`config.mk`:
```
export PLATFORM = asap7
export DESIGN_NAME = intr_coalesce_gen
export DESIGN_NICKNAME = d
export VERILOG_FILES = /design/src/rtl/intr_gen_pkg.sv /design/src/rtl/intr_rr_arbiter.sv /design/src/rtl/intr_coalesce_gen.sv
export SDC_FILE = /design/constraint.sdc
export NUM_CORES = 1
export LEC_CHECK = 0
export BUFFER_PORTS_ARGS = -buffer_cell BUFx2_ASAP7_75t_R
export CAP_MARGIN = 20
export CELL_PAD_IN_SITES_DETAIL_PLACEMENT = 0
export CELL_PAD_IN_SITES_GLOBAL_PLACEMENT = 1
export CORE_ASPECT_RATIO = 0.6
export CORE_MARGIN = 1
export CORE_UTILIZATION = 38
export CORNER = BC
export DETAILED_ROUTE_END_ITERATION = 10
export PLACE_DENSITY_LB_ADDON = 0.1
export SYNTH_ARGS = -nofsm -noshare
export SYNTH_HDL_FRONTEND = slang
export SYNTH_SLANG_ARGS = --single-unit
```
`constraint.sdc`:
```
# times in ps, capacitances in fF
create_clock -name clk -period 310 [get_ports clk]
set_clock_uncertainty 10 [all_clocks]
set_input_delay 31 -clock clk [delete_from_list [all_inputs] [get_ports clk]]
set_output_delay 31 -clock clk [all_outputs]
set_load 0.5 [all_outputs]
```
`src/rtl/intr_gen_pkg.sv`:
```
// rtl/intr_gen_pkg.sv - shared constants and helpers for the interrupt coalescing generator
package intr_gen_pkg;

  // One-hot channel states
  localparam int ST_W = 4;
  localparam logic [ST_W-1:0] ST_IDLE    = 4'b0001;
  localparam logic [ST_W-1:0] ST_PEND    = 4'b0010;
  localparam logic [ST_W-1:0] ST_REQ     = 4'b0100;
  localparam logic [ST_W-1:0] ST_WAIT_SW = 4'b1000;

  localparam int EVT_CNT_W = 8;
  localparam int TMR_W     = 16;
  localparam int HOLDOFF_W = 16;

  function automatic int ch_w(input int n);
    return (n <= 1) ? 1 : $clog2(n);
  endfunction

endpackage

```
`src/rtl/intr_rr_arbiter.sv`:
```
// rtl/intr_rr_arbiter.sv - round-robin picker; search starts after the last acked channel
module intr_rr_arbiter #(
  parameter int NUM_CH = 2,
  parameter int CH_W   = 1
) (
  input  logic              clk,
  input  logic              reset,
  input  logic [NUM_CH-1:0] req_i,
  input  logic              ack_i,
  input  logic [CH_W-1:0]   ack_idx_i,
  output logic [CH_W-1:0]   gnt_idx_o,
  output logic              gnt_valid_o
);

  logic [CH_W-1:0] last_q, last_d;

  // Walk offsets from farthest to nearest so the nearest requester wins.
  always_comb begin
    gnt_valid_o = 1'b0;
    gnt_idx_o   = '0;
    for (int k = NUM_CH; k >= 1; k--) begin
      if (req_i[(int'(last_q) + k) % NUM_CH]) begin
        gnt_valid_o = 1'b1;
        gnt_idx_o   = CH_W'((int'(last_q) + k) % NUM_CH);
      end
    end
  end

  always_comb begin
    last_d = last_q;
    if (ack_i) last_d = ack_idx_i;
  end

  // Reset to the highest index so channel 0 is searched first.
  always_ff @(posedge clk or posedge reset) begin
    if (reset) last_q <= CH_W'(NUM_CH - 1);
    else       last_q <= last_d;
  end

endmodule

```
`src/rtl/intr_coalesce_gen.sv`:
```
// rtl/intr_coalesce_gen.sv - per-channel event coalescing FSMs feeding one req/ack interrupt port; INTR_COALESCE_HOLDOFF_EN adds a global gap timer
module intr_coalesce_gen
  import intr_gen_pkg::*;
#(
  parameter int NUM_CH         = 2,
  parameter int PTR_W          = 64,
  parameter int COAL_CNT       = 8,
  parameter int COAL_TIMEOUT   = 1024,
  parameter int HOLDOFF_CYCLES = 256,
  localparam int CH_W          = ch_w(NUM_CH)
) (
  input  logic                    clk,
  input  logic                    reset,
  input  logic [NUM_CH*PTR_W-1:0] hw_pointer,
  input  logic [NUM_CH*PTR_W-1:0] sw_pointer,
  input  logic [NUM_CH-1:0]       data_ready,
  input  logic [NUM_CH-1:0]       intr_enable,
  output logic                    intr_req,
  output logic [CH_W-1:0]         intr_vector,
  input  logic                    intr_ack,
  output logic [NUM_CH-1:0]       intr_pending
);

  localparam logic [EVT_CNT_W-1:0] CNT_THR  = EVT_CNT_W'(COAL_CNT);
  localparam logic [TMR_W-1:0]     TMO_LAST = TMR_W'(COAL_TIMEOUT - 1);

  logic                intr_req_q, intr_req_d;
  logic [CH_W-1:0]     intr_vector_q, intr_vector_d;
  logic [NUM_CH-1:0]   elig;
  logic [CH_W-1:0]     gnt_idx;
  logic                gnt_valid;
  logic                ack_fire;
  logic                hold_ok;

  assign ack_fire = intr_req_q & intr_ack;

  for (genvar c = 0; c < NUM_CH; c++) begin : g_ch
    logic [ST_W-1:0]      state_q, state_d;
    logic [EVT_CNT_W-1:0] cnt_q, cnt_d, cnt_inc;
    logic [TMR_W-1:0]     tmr_q, tmr_d;
    logic                 missed_q, missed_d;
    logic                 acked, ptr_eq, elig_c, pend_c;

    assign acked   = ack_fire && (intr_vector_q == CH_W'(c));
    assign ptr_eq  = hw_pointer[c*PTR_W +: PTR_W] == sw_pointer[c*PTR_W +: PTR_W];
    assign cnt_inc = (cnt_q == '1) ? cnt_q : cnt_q + 1'b1;

    always_ff @(posedge clk or posedge reset) begin
      if (reset) begin
        state_q  <= ST_IDLE;
        cnt_q    <= '0;
        tmr_q    <= '0;
        missed_q <= 1'b0;
      end else begin
        state_q  <= state_d;
        cnt_q    <= cnt_d;
        tmr_q    <= tmr_d;
        missed_q <= missed_d;
      end
    end

    always_comb begin
      state_d  = state_q;
      cnt_d    = cnt_q;
      tmr_d    = tmr_q;
      missed_d = missed_q;
      case (state_q)
        ST_IDLE: begin
          if (data_ready[c]) begin
            cnt_d   = EVT_CNT_W'(1);
            tmr_d   = '0;
            state_d = (COAL_CNT == 1) ? ST_REQ : ST_PEND;
          end
        end
        ST_PEND: begin
          if (data_ready[c]) cnt_d = cnt_inc;
          tmr_d = tmr_q + 1'b1;
          if (cnt_d >= CNT_THR || tmr_q == TMO_LAST) state_d = ST_REQ;
        end
        ST_REQ: begin
          // Events while waiting for the grant are absorbed.
          if (acked) begin
            state_d  = ST_WAIT_SW;
            cnt_d    = '0;
            tmr_d    = '0;
            missed_d = 1'b0;
          end
        end
        ST_WAIT_SW: begin
          if (ptr_eq) begin
            missed_d = 1'b0;
            if (missed_q || data_ready[c]) begin
              state_d = ST_PEND;
              cnt_d   = EVT_CNT_W'(1);
              tmr_d   = '0;
            end else begin
              state_d = ST_IDLE;
            end
          end else if (data_ready[c]) begin
            missed_d = 1'b1;
          end
        end
        default: begin
          state_d  = ST_IDLE;
          cnt_d    = '0;
          tmr_d    = '0;
          missed_d = 1'b0;
        end
      endcase
    end

    always_comb begin
      elig_c = (state_q == ST_REQ) && intr_enable[c];
      pend_c = (state_q == ST_PEND) || (state_q == ST_REQ);
    end

    assign elig[c]         = elig_c;
    assign intr_pending[c] = pend_c;
  end

  intr_rr_arbiter #(
    .NUM_CH (NUM_CH),
    .CH_W   (CH_W)
  ) u_arb (
    .clk         (clk),
    .reset       (reset),
    .req_i       (elig),
    .ack_i       (ack_fire),
    .ack_idx_i   (intr_vector_q),
    .gnt_idx_o   (gnt_idx),
    .gnt_valid_o (gnt_valid)
  );

`ifdef INTR_COALESCE_HOLDOFF_EN
  logic [HOLDOFF_W-1:0] holdoff_q, holdoff_d;

  always_comb begin
    holdoff_d = holdoff_q;
    if (ack_fire)                holdoff_d = HOLDOFF_W'(HOLDOFF_CYCLES);
    else if (holdoff_q != '0)    holdoff_d = holdoff_q - 1'b1;
  end

  always_ff @(posedge clk or posedge reset) begin
    if (reset) holdoff_q <= '0;
    else       holdoff_q <= holdoff_d;
  end

  assign hold_ok = (holdoff_q == '0);
`else
  assign hold_ok = 1'b1;
`endif

  // Ack takes priority, so a new grant can only load on the following edge.
  always_comb begin
    intr_req_d    = intr_req_q;
    intr_vector_d = intr_vector_q;
    if (ack_fire) begin
      intr_req_d = 1'b0;
    end else if (!intr_req_q && gnt_valid && hold_ok) begin
      intr_req_d    = 1'b1;
      intr_vector_d = gnt_idx;
    end
  end

  always_ff @(posedge clk or posedge reset) begin
    if (reset) begin
      intr_req_q    <= 1'b0;
      intr_vector_q <= '0;
    end else begin
      intr_req_q    <= intr_req_d;
      intr_vector_q <= intr_vector_d;
    end
  end

  assign intr_req    = intr_req_q;
  assign intr_vector = intr_vector_q;

endmodule

```
==> run summary, run 1 <==
maximum clock frequency: 3520 MHz
mean area per synthesized cell: 0.1378 um^2
WHS: 7.233 ps
via count: 6921
Yosys reg bits: 61
CP Launch Type: flip-flop
CTS Buf Count: 9
R2R Path Start: g_ch[1].tmr_q[1]$_DFFE_PP0P_
Setup TNS Final: 0 ps
share of cells above drive strength 1: 54.58%
top_reg_cell synth: DFFASRHQNx1
Clock Tree Buf Depth: 2
Final ANT Viol Nets: 0
clock sink count: 61
Worst-path clk slew: 15 ps
slew of the pin with the lowest slew margin: 147.0 ps
FF-to-FF setup slack: 26 ps
Routed M4 length: 430 um
Reg2Reg Depth: 7
num rows: 41
Worst Path Arrival: 308 ps
CP startpoint: g_ch[1].tmr_q[1]$_DFFE_PP0P_
Post-Route Utilization: 51.23%
sequential share of power: 25.0%
total wire length: 2.233 mm
Int Pwr: 651.8 uW
CTS tree: done
DR vias/cell: 6.921
Crit Path Max Fanout: 7
DIE AREA: 275.9 um^2
Post-CTS Resized: 0
Initial Util: 38.80%
RD Place Congestion: 0.5997
DP Wirelength: 1.929 mm
final hold vios: 0
nets@finish: 1177
# setup viols final: 0
clock power share: 24.9%
combinational power share: 50.1%
Port Buffers: 266
WL M2: 785 um
# diodes: 0
WL M3: 797 um
vias in the first global route: 6921
CP Capture Type: flip-flop
Post-CTS Setup Bufs: 0
sequential area share after synthesis: 28.73%
Die Y: 13.27 um
Lkg Pwr: 66.10 nW
largest net degree at the start of global routing: 39
Die W: 20.79 um
worst skew pair latency: 47 ps
Root Driver: BUFx4
crit share post-route: 91.63%
fin. max-slew vios: 0
post-synthesis cell count: 584
DRC: 0
worst min path class: input pin to flip-flop
hold path cells: 4
Max-slew headroom: 54.07%
ys async rst share: 100.0%
Hold Path Origin: intr_ack
Clock H-tree levels: 3
core area: 207.4 um^2
Sw Share: 34.79%
Req. time, crit path: 333 ps
most frequent cells in the layout: BUFx2, XNOR2x2, XOR2x2, DFFASRHQNx1, TIEHIx1
Distinct cells, synth: 38
Worst setup endpoint: g_ch[1].tmr_q[15]$_DFFE_PP0P_
Overflow after GRT: 0
Cell Area, Synth: 80.48 um^2
Pwr Density: 9407 nW/um^2
synth-to-layout area growth: 32.05%
drt pass-1 iters: 3
Psw: 347.8 uW
worst vdd rail ir drop: 4738 uV
Initial DRC Count: 119
critical path class: flip-flop to flip-flop
Top Ports: 267
worst flop-to-flop path endpoint: g_ch[1].tmr_q[15]$_DFFE_PP0P_
dpl cell area: 104.2 um^2
first-pass GRT wire length: 3.446 mm
status: completed
commonest non-fill, non-tap cell in the layout: BUFx2
Total Routing Usage GR: 9.836%
RSZ-0062 raised after global routing: false
final instance area: 106.3 um^2
routed len/inst: 2.233 um
min cycle time layout: 284.1 ps
total power: 999.7 uW
max cap viols: 0
Yosys Warn Count: 1
## per-layer routing
metal | vias up | global-route usage (%)
M1 | 2671 | -
M2 | 3509 | 20.28
M3 | 525 | 14.64
M4 | 188 | 9.156
M5 | 26 | 4.908
M6 | 2 | 1.221
M7 | - | 0
## state kept, by name (all words and copies together) (netlist names)
name	flops
g_ch.tmr_q	32
g_ch.cnt_q	16
g_ch.state_q	8
g_ch.missed_q	2
intr_req	1
intr_vector	1
u_arb.last_q	1
## metrics by stage
stage	worst slack [ps]	cells
2_1_floorplan	42.38	644
3_3_place_gp	31.29	982
3_5_place_dp	29.17	982
4_1_cts	28.94	999
5_1_grt	20.79	1000
6_report	25.94	1000
## worst min-delay path by stage
stage | slack [ps] | to
6_report | 7 | intr_req$_DFFE_PP0P_
5_1_grt | 5 | intr_req$_DFFE_PP0P_
4_1_cts | 1 | g_ch[0].tmr_q[0]$_DFFE_PP0P_
3_5_place_dp | 35 | g_ch[0].tmr_q[11]$_DFFE_PP0P_
3_3_place_gp | 35 | g_ch[0].tmr_q[11]$_DFFE_PP0P_
2_1_floorplan | 30 | intr_req$_DFFE_PP0P_
## power groups by stage
stage / logic (mW) / clock network, mW / registers (mW)
after floorplan: 0.382 / 0 / 0.255
after global placement: 0.496 / 0 / 0.254
after detailed placement: 0.499 / 0 / 0.254
after CTS: 0.501 / 0.254 / 0.249
after global routing: 0.524 / 0.263 / 0.252
final: 0.501 / 0.249 / 0.250
## logic make-up (layout without fill, tap and decap cells)
group                  after synthesis  count (layout)  synth area share (%)
AO/OA/AOI/OAI                      137             137                 18.64
buffers and inverters               75             349                 4.946
flip-flops                          61              61                 28.73
AND/OR/NAND/NOR                    180             180                 21.72
other                                1              61               0.05435
XOR/XNOR                           130             130                 25.91
## worst max-delay path, stage by stage, from the launching register on
cell	delay, ps
DFFASRHQNx1	56
OR5x1	45
OR4x2	40
OR3x2	33
OR5x1	42
NOR2x1	13
AND3x1	19
AO21x2	12
## what timing repair did
action                                  CTS  global route
endpoints found under the setup margin    0             0
hold buffers                              2             1
endpoints found under the hold margin     3             1
## cells in the mapped netlist (12+ instances only)
cell type	n	area, um^2
OR2x2	13	1.137
NOR2x1	12	1.050
XOR2x2	65	10.42
AND2x2	19	1.662
BUFx2	18	1.312
AND4x1	24	2.449
OR3x1	17	1.487
OA21x2	29	2.960
OR4x1	26	2.654
OAI21x1	18	2.100
DFFASRHQNx1	61	23.12
XNOR2x2	65	10.42
AND3x1	15	1.312
NAND2x1	24	2.100
AO21x1	45	3.937
INVx1	55	2.406
## layout make-up
class	instances	area [um^2]
Fill cell	1093	101.2
Sequential cell	61	23.12
Tie cell	61	2.668
Timing Repair Buffer	279	20.48
Inverter	55	2.420
Tap cell	82	2.391
Multi-Input combinational cell	447	53.33
Clock inverter	2	0.1750
Clock buffer	13	1.677
Note: power is estimated with default switching activity, not from simulation.
==> run 2: changes to the inputs <==
ABC_AREA = 1   (was unset)
CORE_UTILIZATION = 41   (was 38)
==> run 2 against run 1 <==
- combinational power increased by 72%
- setup slack got worse by 8.8 ps
- total power increased by 46%
- critical path type is now flip-flop to output port
- synthesized cell count increased by 54%
- routed wire length increased by 5.2%
- flip-flop and latch count unchanged
- hold slack improved by 0.14 ps
- largest power group unchanged
==> run summary, run 2 <==
status: completed
via count: 7866 (+14%)
Overflow after GRT: 0 (unchanged)
largest registers: g_ch.tmr_q x32, g_ch.cnt_q x16, g_ch.state_q x8
# fillers: 1602 (+47%)
compound-gate portion of the synthesized area: 11.96% (-6.7 points)
sequential cell area: 23.12 um^2 (unchanged)
crit-path max cell delay: 49 ps (-6 ps)
CTS Buf Count: 9 (unchanged)
most common cell in the synthesized netlist: NAND2x1
Die Y: 14.88 um (+12%)
post-synthesis cell count: 902 (+54%)
Max-slew headroom: 55.91% (+1.8 points)
drt pass-1 iters: 3 (unchanged)
RD Place Congestion: 0.5482 (-8.6%)
slew of the pin with the lowest slew margin: 141.1 ps (-5.889 ps)
sequential area share after synthesis: 20.39% (-8.3 points)
Clock H-tree levels: 3 (unchanged)
nets@finish: 1497 (+27%)
share of cells above drive strength 1: 35.27% (-19 points)
Synth area leader: DFFASRHQNx1
sequential share of power: 19.3% (-5.7 points)
final hold vios: 0 (unchanged)
first-pass GRT wire length: 3.752 mm (+8.9%)
worst skew pair latency: 40 ps (-6 ps)
Die W: 23.47 um (+13%)
worst min path class: input pin to async pin
Cell Area, Synth: 113.4 um^2 (+41%)
DR vias/cell: 5.901 (-15%)
multi-input combinational cell area: 83.65 um^2 (+57%)
core area: 272.0 um^2 (+31%)
CP Capture Type: output port
combinational power share: 58.8% (+8.7 points)
XOR/XNOR share of the synthesized area: 29.10% (+3.2 points)
WL M3: 793 um (-0.50%)
Yosys Warn Count: 1 (unchanged)
most frequent cells in the layout: BUFx2, NAND2x1, NOR2x1, INVx1, OAI21x1
Setup TNS Final: 0 ps (unchanged)
total wire length: 2.350 mm (+5.2%)
Worst-path clk slew: 11 ps (-4 ps)
simple-gate share of the synthesized area: 32.71% (+11 points)
RSZ-0062 raised after global routing: false
Sw Share: 44.98% (+10 points)
num rows: 47 (+15%)
commonest non-fill, non-tap cell in the layout: BUFx2
Non-Filler Instances: 1333 (+33%)
clock power share: 21.8% (-3.1 points)
top cells by area, synth: DFFASRHQNx1, NAND2x1, NOR2x1
Lkg Pwr: 86.07 nW (+30%)
CTS tree: done
DP Wirelength: 2.145 mm (+11%)
Worst Path Arrival: 252 ps (-56 ps)
top-area cell type share of the netlist area: 20.39% (-8.3 points)
DP Cell Count: 1314 (+34%)
Req. time, crit path: 269 ps (-64 ps)
Pwr Density: 10480 nW/um^2 (+11%)
Port Buffers: 266 (unchanged)
crit share post-route: 94.48% (+2.8 points)
CP Launch Type: flip-flop
Clock Tree Buf Depth: 2 (unchanged)
ys async rst share: 100.0% (unchanged)
Distinct cells, synth: 35 (-7.9%)
fin. max-slew vios: 0 (unchanged)
routed len/inst: 1.763 um (-21%)
Top Ports: 267 (unchanged)
max cap viols: 0 (unchanged)
Initial DRC Count: 119 (unchanged)
register with the most flip-flops: g_ch.tmr_q
Routed M4 length: 403 um (-6.3%)
mean area per synthesized cell: 0.1257 um^2 (-8.8%)
adder-cell share of the synthesized area: 0% (unchanged)
WL M2: 959 um (+22%)
top_reg_cell synth: DFFASRHQNx1
crit path cell chain: NAND2x1 > INVx1 > AND3x1 > INVx1 > NAND2x1 > BUFx2
Final ANT Viol Nets: 0 (unchanged)
Root Driver: BUFx8
Total Routing Usage GR: 8.272% (-1.6 points)
Post-CTS Setup Bufs: 0 (unchanged)
largest net degree at the start of global routing: 40 (+2.6%)
min cycle time layout: 292.9 ps (+8.818 ps)
worst vdd rail ir drop: 4095 uV (-14%)
# diodes: 0 (unchanged)
DIE AREA: 349.2 um^2 (+27%)
Yosys reg bits: 61 (unchanged)
critical path class: flip-flop to output port
max reg flops: 32 (unchanged)
largest family of logic cells by synthesized area: simple AND/OR/NAND/NOR gates
Initial Util: 41.68% (+2.9 points)
Psw: 658.2 uW (+89%)
vias in the first global route: 7832 (+13%)
CP max stage cell: INVx1
DRC: 0 (unchanged)
family with the most delay on the worst path: simple AND/OR/NAND/NOR gates
# setup viols final: 0 (unchanged)
synth-to-layout area growth: 23.20%
clock sink count: 61 (unchanged)
Post-synth top cells: NAND2x1, NOR2x1, INVx1
Buf/Inv on CP: 3 (+3)
Int Pwr: 805.1 uW (+24%)
Post-CTS Resized: 0 (unchanged)
maximum clock frequency: 3414 MHz (-3.0%)
Crit Path Max Fanout: 11 (+4)
-- run 2: area by class of cell --
cell class | instances | share of cell area [%]
Clock buffer | 12 | 1.586
Clock inverter | 4 | 0.2401
Inverter | 106 | 3.538
Multi-Input combinational cell | 722 | 59.88
Sequential cell | 61 | 16.55
Tap cell | 94 | 1.962
Tie cell | 61 | 1.910
Timing Repair Buffer | 273 | 14.33
-- run 2: per-stage QoR --
step / instance area [um^2] / util [%] / power (mW) / hold slack (ps) / worst slack [ps]
finish: 139.7 / 51.35 / 1.463 / 7.368 / 17.12
global route: 139.7 / 51.35 / 1.527 / 7.707 / 5.678
CTS: 139.7 / 51.35 / 1.478 / 7.210 / 16.06
detailed placement: 136.9 / 50.33 / 1.154 / 28.51 / 55.58
global placement: 136.9 / 50.33 / 1.154 / 28.16 / 58.39
floorplan: 116.0 / - / 1.040 / 22.95 / 85.26
-- run 2: cell families after synthesis --
logic type | count (synthesis)
and+or+nand+nor | 404
other | 1
DFF | 61
xor gates and xnor gates | 195
AOI/OAI and AO/OA | 123
buffers and inverters | 118
-- run 2: worst paths after layout --
kind	startpoint	to	slack, ps	cells after the start
max in group asynchronous	reset	g_ch[0].tmr_q[4]$_DFFE_PP0P_	215	3
min reg2reg	g_ch[0].tmr_q[13]$_DFFE_PP0P_	g_ch[0].tmr_q[13]$_DFFE_PP0P_	28	1
min in group clk	intr_enable[1]	intr_vector$_DFFE_PP0P_	8	3
max	g_ch[1].state_q[2]$_DFFE_PP0P_	intr_pending[1]	17	6
max reg2reg	g_ch[1].state_q[1]$_DFFE_PP0P_	g_ch[1].tmr_q[7]$_DFFE_PP0P_	49	8
min	reset	g_ch[1].cnt_q[0]$_DFFE_PP0P_	7	2
-- run 2: timing repair --
action                     4_1_cts  5_1_grt
hold endpoints to repair         3        0
hold buffers                     3        0
setup endpoints to repair        0        0
-- run 2: metal layers --
| layer | up-vias | GRT usage, % |
|---|---|---|
| M1 | 3228 | - |
| M2 | 3989 | 18.92 |
| M3 | 470 | 11.81 |
| M4 | 171 | 7.010 |
| M5 | 4 | 3.798 |
| M6 | 4 | 0.2859 |
| M7 | - | 0 |
-- run 2: worst register-to-register path: cells and delay by family (launching register included) --
| family | cells | stage delay [ps] |
|---|---|---|
| buffers and inverters | 2 | 25 |
| DFF | 1 | 53 |
| and+or+nand+nor | 5 | 127 |
| AOI/OAI and AO/OA | 1 | 33 |
-- run 2: power by group through the flow --
stage          logic [mW]  registers [mW]  clock network, mW
2_1_floorplan       0.757           0.284                  0
3_3_place_gp        0.867           0.287                  0
3_5_place_dp        0.867           0.287                  0
4_1_cts             0.870           0.283              0.325
5_1_grt             0.907           0.286              0.334
6_report            0.861           0.283              0.320
